**config.mk**
```make
export PLATFORM = ihp-sg13g2
export DESIGN_NAME = morse_keyer
export DESIGN_NICKNAME = d
export VERILOG_FILES = /design/src/rtl/morse_keyer.sv
export SDC_FILE = /design/constraint.sdc
export NUM_CORES = 1
export LEC_CHECK = 0
export BUFFER_PORTS_ARGS = -buffer_cell sg13g2_buf_4
export CAP_MARGIN = 20
export CORE_ASPECT_RATIO = 0.8
export CORE_UTILIZATION = 40
export CTS_BUF_LIST = sg13g2_buf_8 sg13g2_buf_16
export DETAILED_ROUTE_END_ITERATION = 8
export PLACE_DENSITY = 0.57
export SLEW_MARGIN = 15
export SYNTH_ARGS = -nofsm -noshare
export SYNTH_HDL_FRONTEND = slang
export SYNTH_SLANG_ARGS = --single-unit
```
**constraint.sdc**
```tcl
create_clock -name CLK -period 4.9 [get_ports CLK]
set_input_delay 1.47 -clock CLK [delete_from_list [all_inputs] [get_ports CLK]]
set_output_delay 1.47 -clock CLK [all_outputs]
set_load 0.005 [all_outputs]
```
**src/rtl/morse_keyer.sv**
```systemverilog
// Morse keyer: accepts ASCII characters over a valid/ready handshake and
// keys them out as ITU Morse on KEY_OUT (1 = mark, LED on).
//
// Handshake: a character transfers on any rising CLK edge where
// CHAR_VALID & CHAR_READY are both 1. CHAR_READY is high only in IDLE, so
// once a character is taken the producer may drop or change CHAR_DATA
// freely. A character offered while busy simply waits.
module morse_keyer #(
  parameter int unsigned UNIT_CYCLES = 2097152
) (
  input  logic       CLK,
  input  logic       RST,
  input  logic       CHAR_VALID,
  input  logic [7:0] CHAR_DATA,
  output logic       CHAR_READY,
  output logic       KEY_OUT,
  output logic       BUSY,
  output logic       CHAR_ERR
);

  localparam int unsigned   CW     = (UNIT_CYCLES > 1) ? $clog2(UNIT_CYCLES) : 1;
  localparam logic [CW-1:0] RELOAD = CW'(UNIT_CYCLES - 1);

  typedef enum logic [1:0] {IDLE, MARK, GAP_EL, GAP_CH} state_t;

  state_t        state_q;
  logic [CW-1:0] tick_q;   // clocks left in the current unit
  logic [CW-1:0] tick_d;
  logic [2:0]    units_q;  // whole units left after the current one
  logic [4:0]    elems_q;  // remaining elements, next one at bit 4
  logic [2:0]    left_q;   // elements still to send after the current mark
  logic          ready_q;
  logic          key_q;
  logic          busy_q;
  logic          err_q;

  logic [7:0]    fold_c;
  logic [7:0]    rom_code;
  logic [2:0]    code_len;
  logic [4:0]    code_el;
  logic          accept;
  logic          is_space;

  // Code table: {len, elems} with elements left-aligned, first element in
  // bit 4, dot = 0, dash = 1. len = 0 marks characters with no Morse code.
  function automatic logic [7:0] code_of(input logic [7:0] c);
    logic [7:0] r;
    r = 8'h00;
    case (c)
      8'h41: r = {3'd2, 5'b01000}; // A .-
      8'h42: r = {3'd4, 5'b10000}; // B -...
      8'h43: r = {3'd4, 5'b10100}; // C -.-.
      8'h44: r = {3'd3, 5'b10000}; // D -..
      8'h45: r = {3'd1, 5'b00000}; // E .
      8'h46: r = {3'd4, 5'b00100}; // F ..-.
      8'h47: r = {3'd3, 5'b11000}; // G --.
      8'h48: r = {3'd4, 5'b00000}; // H ....
      8'h49: r = {3'd2, 5'b00000}; // I ..
      8'h4A: r = {3'd4, 5'b01110}; // J .---
      8'h4B: r = {3'd3, 5'b10100}; // K -.-
      8'h4C: r = {3'd4, 5'b01000}; // L .-..
      8'h4D: r = {3'd2, 5'b11000}; // M --
      8'h4E: r = {3'd2, 5'b10000}; // N -.
      8'h4F: r = {3'd3, 5'b11100}; // O ---
      8'h50: r = {3'd4, 5'b01100}; // P .--.
      8'h51: r = {3'd4, 5'b11010}; // Q --.-
      8'h52: r = {3'd3, 5'b01000}; // R .-.
      8'h53: r = {3'd3, 5'b00000}; // S ...
      8'h54: r = {3'd1, 5'b10000}; // T -
      8'h55: r = {3'd3, 5'b00100}; // U ..-
      8'h56: r = {3'd4, 5'b00010}; // V ...-
      8'h57: r = {3'd3, 5'b01100}; // W .--
      8'h58: r = {3'd4, 5'b10010}; // X -..-
      8'h59: r = {3'd4, 5'b10110}; // Y -.--
      8'h5A: r = {3'd4, 5'b11000}; // Z --..
      8'h30: r = {3'd5, 5'b11111}; // 0 -----
      8'h31: r = {3'd5, 5'b01111}; // 1 .----
      8'h32: r = {3'd5, 5'b00111}; // 2 ..---
      8'h33: r = {3'd5, 5'b00011}; // 3 ...--
      8'h34: r = {3'd5, 5'b00001}; // 4 ....-
      8'h35: r = {3'd5, 5'b00000}; // 5 .....
      8'h36: r = {3'd5, 5'b10000}; // 6 -....
      8'h37: r = {3'd5, 5'b11000}; // 7 --...
      8'h38: r = {3'd5, 5'b11100}; // 8 ---..
      8'h39: r = {3'd5, 5'b11110}; // 9 ----.
      default: r = 8'h00;
    endcase
    return r;
  endfunction

  // Case folding, code lookup and the free-running unit timer's next value.
  always_comb begin
    fold_c = CHAR_DATA;
    if (CHAR_DATA >= 8'h61 && CHAR_DATA <= 8'h7A) fold_c = CHAR_DATA - 8'h20;
    rom_code = code_of(fold_c);
    code_len = rom_code[7:5];
    code_el  = rom_code[4:0];
    is_space = (fold_c == 8'h20);
    accept   = CHAR_VALID & ready_q;
    tick_d   = (tick_q == '0) ? RELOAD : tick_q - 1'b1;
  end

  // Keyer FSM with all outputs registered; a unit ends when tick_q hits 0,
  // and the state ends when that happens with no whole units left.
  always_ff @(posedge CLK) begin
    if (RST) begin
      state_q <= IDLE;
      tick_q  <= '0;
      units_q <= 3'd0;
      elems_q <= 5'd0;
      left_q  <= 3'd0;
      ready_q <= 1'b0;
      key_q   <= 1'b0;
      busy_q  <= 1'b0;
      err_q   <= 1'b0;
    end else begin
      err_q <= 1'b0;
      case (state_q)
        IDLE: begin
          ready_q <= 1'b1;
          busy_q  <= 1'b0;
          key_q   <= 1'b0;
          if (accept) begin
            tick_q <= RELOAD;
            if (is_space) begin
              // Four silent units on top of the previous 3-unit gap.
              state_q <= GAP_CH;
              units_q <= 3'd3;
              ready_q <= 1'b0;
              busy_q  <= 1'b1;
            end else if (code_len != 3'd0) begin
              state_q <= MARK;
              key_q   <= 1'b1;
              busy_q  <= 1'b1;
              ready_q <= 1'b0;
              units_q <= code_el[4] ? 3'd2 : 3'd0;
              elems_q <= {code_el[3:0], 1'b0};
              left_q  <= code_len - 3'd1;
            end else begin
              err_q <= 1'b1;
            end
          end
        end
        MARK: begin
          tick_q <= tick_d;
          if (tick_q == '0) begin
            if (units_q == 3'd0) begin
              key_q <= 1'b0;
              if (left_q == 3'd0) begin
                state_q <= GAP_CH;
                units_q <= 3'd2;
              end else begin
                state_q <= GAP_EL;
                units_q <= 3'd0;
              end
            end else begin
              units_q <= units_q - 3'd1;
            end
          end
        end
        GAP_EL: begin
          tick_q <= tick_d;
          if (tick_q == '0) begin
            if (units_q == 3'd0) begin
              state_q <= MARK;
              key_q   <= 1'b1;
              units_q <= elems_q[4] ? 3'd2 : 3'd0;
              elems_q <= {elems_q[3:0], 1'b0};
              left_q  <= left_q - 3'd1;
            end else begin
              units_q <= units_q - 3'd1;
            end
          end
        end
        GAP_CH: begin
          tick_q <= tick_d;
          if (tick_q == '0) begin
            if (units_q == 3'd0) begin
              state_q <= IDLE;
              busy_q  <= 1'b0;
              ready_q <= 1'b1;
            end else begin
              units_q <= units_q - 3'd1;
            end
          end
        end
        default: state_q <= IDLE;
      endcase
    end
  end

  assign CHAR_READY = ready_q;
  assign KEY_OUT    = key_q;
  assign BUSY       = busy_q;
  assign CHAR_ERR   = err_q;

endmodule

```
* Word level (Yosys, flattened, before mapping)
Memories as Yosys holds them, arrays and structs flattened.
Index checks and enable logic that the tools add are counted.
** Cells by class
- Mux-type cells :: 56
- Equal/unequal tests :: 15
- Reductions and logical operators :: 16
- Bitwise operators :: 3
- Add/sub/neg operators :: 5
- $lt $le $gt $ge :: 2
** Operator list (count)
- 21-bit two-way mux :: 2
- 3-bit two-way mux :: 14
- 21-bit case mux with 2 select lines :: 1
- 5-bit two-way mux :: 5
- 2-bit two-way mux :: 12
- 21-bit logical NOT :: 1
- 21-bit by 1-bit subtractor with 21-bit output, second input constant :: 1
- 2-bit inequality test, second input constant :: 10
- 8-bit two-way mux :: 2
- 1-bit two-way mux :: 13
- 3-bit case mux with 4 select lines :: 1
- 6-bit AND reduction :: 2
- 5-bit case mux with 2 select lines :: 1
- 3-bit by 1-bit subtractor with 3-bit output, second input constant :: 3
- 8-bit by 6-bit == test with 1-bit output, second input constant :: 1
- 8-bit by 7-bit greater-or-equal comparator with 1-bit output, second input constant :: 1
- 8-bit by 7-bit less-or-equal comparator with 1-bit output, second input constant :: 1
- 2-bit case mux with 4 select lines :: 1
- 8-bit AND reduction :: 1
- 8-bit by 6-bit subtractor with 8-bit output, second input constant :: 1
- 3-bit logical NOT :: 2
- 3-bit case mux with 2 select lines :: 1
- 3-bit nonzero test :: 2
- 3-bit OR reduction :: 2
- 12 further kinds :: 16
** Word-level totals
- ROM bits :: 1024
- Output and inout port bits :: 4
- Memories kept :: 1
- Logic and storage cells :: 107
- Bits in registers :: 38
- Input port bits :: 11
** Memories
- (no name shown) :: depth 128, bits a word 8, rd ports 1, clocked after memory_dff 0, wr ports 0, line 49 : case (c)

* Depth between registers and ports, before layout
Gate-level depths: netlist of run 1.
An unclocked memory read counts as a cell.
- Depth in word-level cells :: 10
- Gate-level depth with buffers :: 9
- Depth with buffers taken out :: 6

* Worst setup path before layout of run 1
Ideal clock, no wire load.
- Kind :: input to register
- Start :: input port CHAR_DATA[2]
- End :: register elems_q[2]
- Arrival :: 2.436 ns
- Required time :: 4.781 ns
- Setup slack :: 2.345 ns
- Path buffers :: 2
- Stages on the path :: 8
- Library setup time :: 0.119 ns
- Cells stage by stage :: buf_2 > a21o_1 > a221oi_1 > o21ai_1 > and2_1 > buf_4 > and3_1 > a21o_1
** Between the ends
- Word-level cells in the longest chain between the ends :: 9
- Elaborated cells on any way between the ends :: 16
- Those cells by class :: add/sub (1); order compare (2); eq/ne (3); mux (6); reduce/logical (3); memory (1)
** RTL lines
- start, declared :: line 14 : input logic [7:0] CHAR_DATA,
- 8-bit by 7-bit greater-or-equal comparator with 1-bit output or 8-bit by 7-bit less-or-equal comparator with 1-bit output (tied branches) :: line 94 : if (CHAR_DATA >= 8'h61 && CHAR_DATA <= 8'h7A) fold_c = CHAR_DATA - 8'h20;
- 1-bit logical AND :: line 94
- 8-bit two-way mux * :: line 94
- memory read 128 x 8 bit
- 8-bit two-way mux :: line 49
- 5-bit two-way mux :: line 131 : end else if (code_len != 3'd0) begin
- 5-bit two-way mux :: line 125 : if (is_space) begin
- 5-bit two-way mux :: line 123 : if (accept) begin
- 5-bit case mux with 2 select lines :: line 118 : case (state_q)
- end signal, assigned :: line 137 : elems_q <= {code_el[3:0], 1'b0};
- end signal, assigned :: line 168 : elems_q <= {elems_q[3:0], 1'b0};
- end, declared :: line 30 : logic [4:0] elems_q;
Mark *: on every way between the ends. The rest lies on a longest branch, timed or not. The select of a mux whose other input is x is not followed.
A chain may end at the register's enable or synchronous reset.

* Final worst setup path of run 1
- Start :: input port CHAR_DATA[1]
- End :: register left_q[1]
** Between the ends
- Word-level cells in the longest chain between the ends :: 10
- Elaborated cells on any way between the ends :: 17
- Those cells by class :: add/sub (2); order compare (2); eq/ne (3); mux (6); reduce/logical (3); memory (1)
** RTL lines
- 8-bit by 7-bit greater-or-equal comparator with 1-bit output or 8-bit by 7-bit less-or-equal comparator with 1-bit output (tied branches) :: line 94
- 1-bit logical AND :: line 94
- 8-bit two-way mux * :: line 94
- memory read 128 x 8 bit
- 8-bit two-way mux :: line 49
- 3-bit by 1-bit subtractor with 3-bit output :: line 138 : left_q <= code_len - 3'd1;
- 3-bit two-way mux :: line 131
- 3-bit two-way mux :: line 125
- 3-bit two-way mux :: line 123
- 3-bit case mux with 2 select lines :: line 118
- end signal, assigned :: line 138
- end signal, assigned :: line 169 : left_q <= left_q - 3'd1;
- end, declared :: line 31 : logic [2:0] left_q;
Marks and branches as above.

==> results.yml, run 1 <==
outcome:
  run_status: "finished, final reports clean"
worst_hold_path:
  worst_hold_path_type: "reg -> reg"
  hold_depth: 2
die:
  die_h_um: 134
  io_pins: 15
  core.rowCount: 25
  die_area_um2: 21200
  tap_cells: 0
  coreArea_um2: 11600
  initial_core_util_pct: 42.0
  die_w_um: 158
power_and_ir_drop:
  p_leak_nw: 395
  peakVddDrop_mv: 1.99
  power_density_nw_per_um2: 137
clock_network:
  clkLatencyLatePin_ns: 0.17
  cts_hold_buf: 0
  cts_made_buffers: 9
  clock_tree.buffer_depth: 2
  cts-resized-gates: 0
  cts_setup_buffers: 0
  cts_sinks: 37
  path_clk_slew_ns: 0.03
  root_buffer: "buf_8"
  htreeDepth: 3
  cts_tree: "built"
layout:
  diodes: 0
  layout.nets: 432
  seqCellArea_um2: 1810
  syn2layout_area_growth_pct: 14.5
  drive_above_1_share_pct: 7.58
  multi_input_area_um2: 2820
  layout.cells.most_common_list: "dfrbpq_1 (37), tiehi (37), a21oi_1 (32)"
  fillers: 717
flow_run:
  maxCapViolations: 0
sta:
  setup_violations: 0
  slew_viol_final: 0
  relSlewSlack_pct: 83.9
  skew_ns: 0.00250
  setup-tns-final_ns: 0
  rsz0062_at_grt: "no"
  setup_ws_ns: 2.06
  period_share_pct: 57.9
  drv_fanout: 0
  hold_viol_final: 0
  period_needed_ns: 2.84
  worst_slew_pin_slew_ns: 0.405
  fmax_ghz: 0.352
setup_path:
  critPathMaxStageDelay_ns: 0.27
  critPathLaunchType: "primary input"
  r2r_slack_ns: 3.31
  crit_type: "in -> reg"
  critPathSlowestCell: "a221oi_1"
  arrival_ns: 2.89
  path_cells: "buf_4 -> buf_1 -> buf_1 -> buf_1 -> nor2b_1 -> nor2b_1 -> a21o_1 -> a221oi_1 -> xor2_1 -> a21oi_1"
  crit_end: "left_q[1]"
  worst_r2r_endpoint: "state_q[0]"
  cpMostUsedCell: "buf_1"
  r2r.worst_path.cells: 8
  crit_path_end_kind: "flip-flop"
  r2r_start: "state_q[1]"
  cp_max_fo: 8
  crit_path_start: "CHAR_DATA[1]"
  required_ns: 4.95
grt:
  grt_pass1_vias: 2657
  grt_max_degree: 9
  antenna_found_initial: 0
  grt_use_total_pct: 6.30
  grt_pass1_wl_um: 15600
  grt-ovfl-total: 0
yosys:
  synth.top_cell.area_share_pct: 37.2
  synthTopCellsByArea: "dfrbpq_1 (37%), a21oi_1 (6.0%), o21ai_1 (5.8%), nor2_1 (4.6%), nor3_1 (4.5%)"
  netlist_instances: 354
  mappedNetlistArea_um2: 4880
  synth_ff_type: "dfrbpq_1"
  yosys.cell_types.count: 33
  postSynthAreaPerCell_um2: 13.8
  synth_top_cell_by_area: "dfrbpq_1"
  synth_seq_area_share_pct: 37.2
  synth-seq-cells: 37
  yosys_warnings: 1
placement:
  place_hpwl_um: 7370
  place_ws_ns: 1.92
  gp_congestion: 0.451
  io_buffers: 14
drt:
  drt_iter0_markers: 126
  via_per_inst: 6.23
  vias: 2628
  wirelength_um: 9370
  post_drt_wl_per_cell_um: 22.2
  post-route-drc-count: 0
  drtPass1Iterations: 4
  postRouteAntennaNets: 0
-- layer usage --
metal	global-route usage [%]	part of all wire [%]	routed length [µm]
Metal5	0	0	0
Metal4	0	1.5	143
Metal3	11.1	50	4700
Metal2	14.5	48	4530
-- stage by stage --
stage	cells	utilization (%)	total power, W	area (µm²)	hold slack (ns)
finish	422	48.1	0.000763	5580	0.292
global route	422	48.1	0.000794	5580	0.325
CTS	422	48.1	0.000769	5580	0.294
detailed placement	410	46.1	0.000544	5350	0.287
global placement	410	46.1	0.000544	5350	0.287
floorplan	390	-	0.000516	5140	0.272
-- cells by family (layout without fill, tap and decap cells) --
logic type	count (synthesis)	in the layout	share of synthesized area (%)
simple gates	184	184	35.7
compound gates	93	93	19.8
flops	37	37	37.2
buf+inv	32	64	4.91
xor+xnor	4	4	1.19
mux	3	3	1.12
other cells	1	37	0.149
-- how the worst min path moves through the flow --
stage | startpoint | end | slack [ns]
floorplan | elems_q[3] | elems_q[3] | 0.27
finish | elems_q[3] | elems_q[3] | 0.29
CTS | elems_q[3] | elems_q[3] | 0.29
detailed placement | elems_q[3] | elems_q[3] | 0.29
global route | elems_q[3] | elems_q[3] | 0.32
global placement | elems_q[3] | elems_q[3] | 0.29
-- cell type report --
cell class              count  area share [%]
inverters                  12            1.17
tie cells                  37            4.81
flip-flops and latches     37            32.5
repair buffers             40            7.02
multi-input cells         284            50.4
clock inverters             3           0.292
clock buffers               9            3.80
-- synthesized netlist by cell type, types with 4 or more instances --
library cell,instances
buf_1,13
nor4_1,8
a221oi_1,13
nand3_1,14
a21oi_1,32
nor2b_1,16
dfrbpq_1,37
nor3_1,24
nand2b_1,14
a22oi_1,7
or2_1,7
nand3b_1,7
and3_1,8
a21o_1,10
nand4_1,4
or3_1,4
and2_1,15
o21ai_1,31
buf_2,4
inv_1,12
nor2_1,31
nand2_1,19
-- worst max-delay path: cells and delay by family --
family                 cells  cell delay, ns
buffers and inverters      4            0.56
AO/OA/AOI/OAI              3            0.47
AND/OR/NAND/NOR            2            0.21
XOR/XNOR                   1            0.19
-- sequential cells by signal, indices dropped and copies added (netlist names) --
register / cells
tick_q: 21
elems_q: 4
left_q: 3
units_q: 3
state_q: 2
BUSY: 1
CHAR_ERR: 1
CHAR_READY: 1
KEY_OUT: 1
-- report_power, final --
part | switching, W | internal (W)
registers | 0.0000122 | 0.000432
logic | 0.0000575 | 0.0000398
clock network | 0.0000842 | 0.000136
No activity file was read; power rests on OpenSTA's default activity.
==> run 2, diff against run 1 <==
--- a/config.mk
+++ b/config.mk
@@ -11,7 +11,7 @@
 export CORE_UTILIZATION = 40
 export CTS_BUF_LIST = sg13g2_buf_8 sg13g2_buf_16
 export DETAILED_ROUTE_END_ITERATION = 8
-export PLACE_DENSITY = 0.57
+export PLACE_DENSITY = 0.59
 export SLEW_MARGIN = 15
 export SYNTH_ARGS = -nofsm -noshare
 export SYNTH_HDL_FRONTEND = slang
==> constraint.sdc (replaced) <==
create_clock -name CLK -period 2.4 [get_ports CLK]
set_input_delay 0.72 -clock CLK [delete_from_list [all_inputs] [get_ports CLK]]
set_output_delay 0.72 -clock CLK [all_outputs]
set_load 0.005 [all_outputs]
==> results.yml, run 2 (same netlist as run 1, synthesis figures left out) <==
outcome:
  run_status: "finished, final reports clean"
layout:
  seqCellArea_um2: 1810
  syn2layout_area_growth_pct: 14.7
  reg.largest.list: "tick_q x21, elems_q x4"
  largest_register_ff_count: 21
  layout.nets: 433
  fillers: 711
  drive_above_1_share_pct: 7.80
  multi_input_area_um2: 2820
  diodes: 0
  design_area_um2: 5590
  top_register: "tick_q"
  layout.cells.most_common_list: "dfrbpq_1 (37), tiehi (37), a21oi_1 (32)"
drt:
  postRouteAntennaNets: 0
  wirelength_um: 9240
  vias: 2613
  drt_iter0_markers: 182
  via_per_inst: 6.18
  drtPass1Iterations: 4
  post-route-drc-count: 0
  post_drt_wl_per_cell_um: 21.8
setup_path:
  crit_path_end_kind: "flip-flop"
  required_ns: 2.45
  critPathLaunchType: "primary input"
  cp_max_fo: 7
  critPathSlowestCell: "a221oi_1"
  crit_family: "simple AND/OR/NAND/NOR gates"
  worst-path-buf-inv: 3
  critPathMaxStageDelay_ns: 0.27
  crit_type: "in -> reg"
  path_cells: "buf_4 -> buf_1 -> buf_1 -> nor2b_1 -> nor2b_1 -> a21o_1 -> a221oi_1 -> and4_1 -> nor3_1"
  arrival_ns: 1.94
die:
  coreArea_um2: 11600
  core.rowCount: 25
  die_w_um: 158
  io_pins: 15
  die_area_um2: 21200
  tap_cells: 0
  initial_core_util_pct: 42.0
  die_h_um: 134
clock_network:
  clock_tree.buffer_depth: 2
  htreeDepth: 3
  clkLatencyLatePin_ns: 0.17
  cts-resized-gates: 0
  cts_made_buffers: 9
  cts_tree: "built"
  path_clk_slew_ns: 0.03
  cts_hold_buf: 0
  root_buffer: "buf_8"
  cts_sinks: 37
  cts_setup_buffers: 0
power_and_ir_drop:
  p_leak_nw: 397
  p_sw_share_pct: 20.3
  seqPwrFrac_pct: 58.1
  peakVddDrop_mv: 5.89
  power_w: 0.00156
  switchingPower_w: 0.000317
  pwr-share-clk_pct: 29.2
  comb_power_share_pct: 12.7
  power_density_nw_per_um2: 279
  p_int_w: 0.00124
sta:
  period_share_pct: 78.9
  slew_viol_final: 0
  rsz0062_at_grt: "no"
  hold_viol_final: 0
  drv_fanout: 0
  setup-tns-final_ns: 0
  hold-worst-slack_ns: 0.296
  setup_ws_ns: 0.508
  period_needed_ns: 1.89
  fmax_ghz: 0.528
  worst_slew_pin_slew_ns: 0.353
  setup_violations: 0
  relSlewSlack_pct: 85.9
  skew_ns: 0.00348
grt:
  grt_pass1_vias: 2571
  grt_use_total_pct: 6.06
  antenna_found_initial: 0
  grt-ovfl-total: 0
  grt_pass1_wl_um: 15000
  grt_max_degree: 9
placement:
  io_buffers: 14
  gp_congestion: 0.452
  place_area_um2: 5360
  place_ws_ns: 0.350
  place_hpwl_um: 7210
worst_hold_path:
  worst_hold_path_type: "reg -> reg"
flow_run:
  maxCapViolations: 0
-- run 2: worst paths after layout --
path | start | end | slack, ns | cells past startpoint
setup reg to reg | tick_q[0] | tick_q[18] | 0.85 | 6
hold / removal | elems_q[3] | elems_q[3] | 0.30 | 2
hold reg to reg | elems_q[3] | elems_q[3] | 0.30 | 2
setup / recovery | CHAR_DATA[1] | left_q[2] | 0.51 | 9
-- run 2: layout make-up --
cell class / count / share of cell area [%]
Multi-Input combinational cell: 284 / 50.4
Sequential cell: 37 / 32.4
Tie cell: 37 / 4.80
Clock buffer: 9 / 3.80
Inverter: 12 / 1.17
Clock inverter: 3 / 0.292
Timing Repair Buffer: 41 / 7.17
-- run 2: worst reg2reg max path, delay by kind of cell, from the launching register on --
| kind | cells | stage delay (ns) |
|---|---|---|
| and+or+nand+nor | 5 | 1.03 |
| DFF | 1 | 0.22 |
| AOI/OAI and AO/OA | 1 | 0.15 |
-- run 2: power groups by stage --
stage / combinational [W] / sequential (W) / clock [W]
global route: 0.000223 / 0.000911 / 0.000491
finish: 0.000199 / 0.000907 / 0.000455
detailed placement: 0.000197 / 0.000914 / 0
global placement: 0.000196 / 0.000914 / 0
floorplan: 0.000147 / 0.000907 / 0
CTS: 0.000198 / 0.000907 / 0.000464
-- run 2: through the flow --
stage | util, % | std cells
detailed placement | 46.2 | 411
floorplan | - | 390
global placement | 46.2 | 411
CTS | 48.2 | 423
finish | 48.2 | 423
global route | 48.2 | 423
-- run 2: metal layers --
layer | routed length, µm | global-route usage, %
Metal2 | 4600 | 13.9
Metal4 | 169 | 0
Metal3 | 4470 | 10.8
Metal5 | 6 | 0
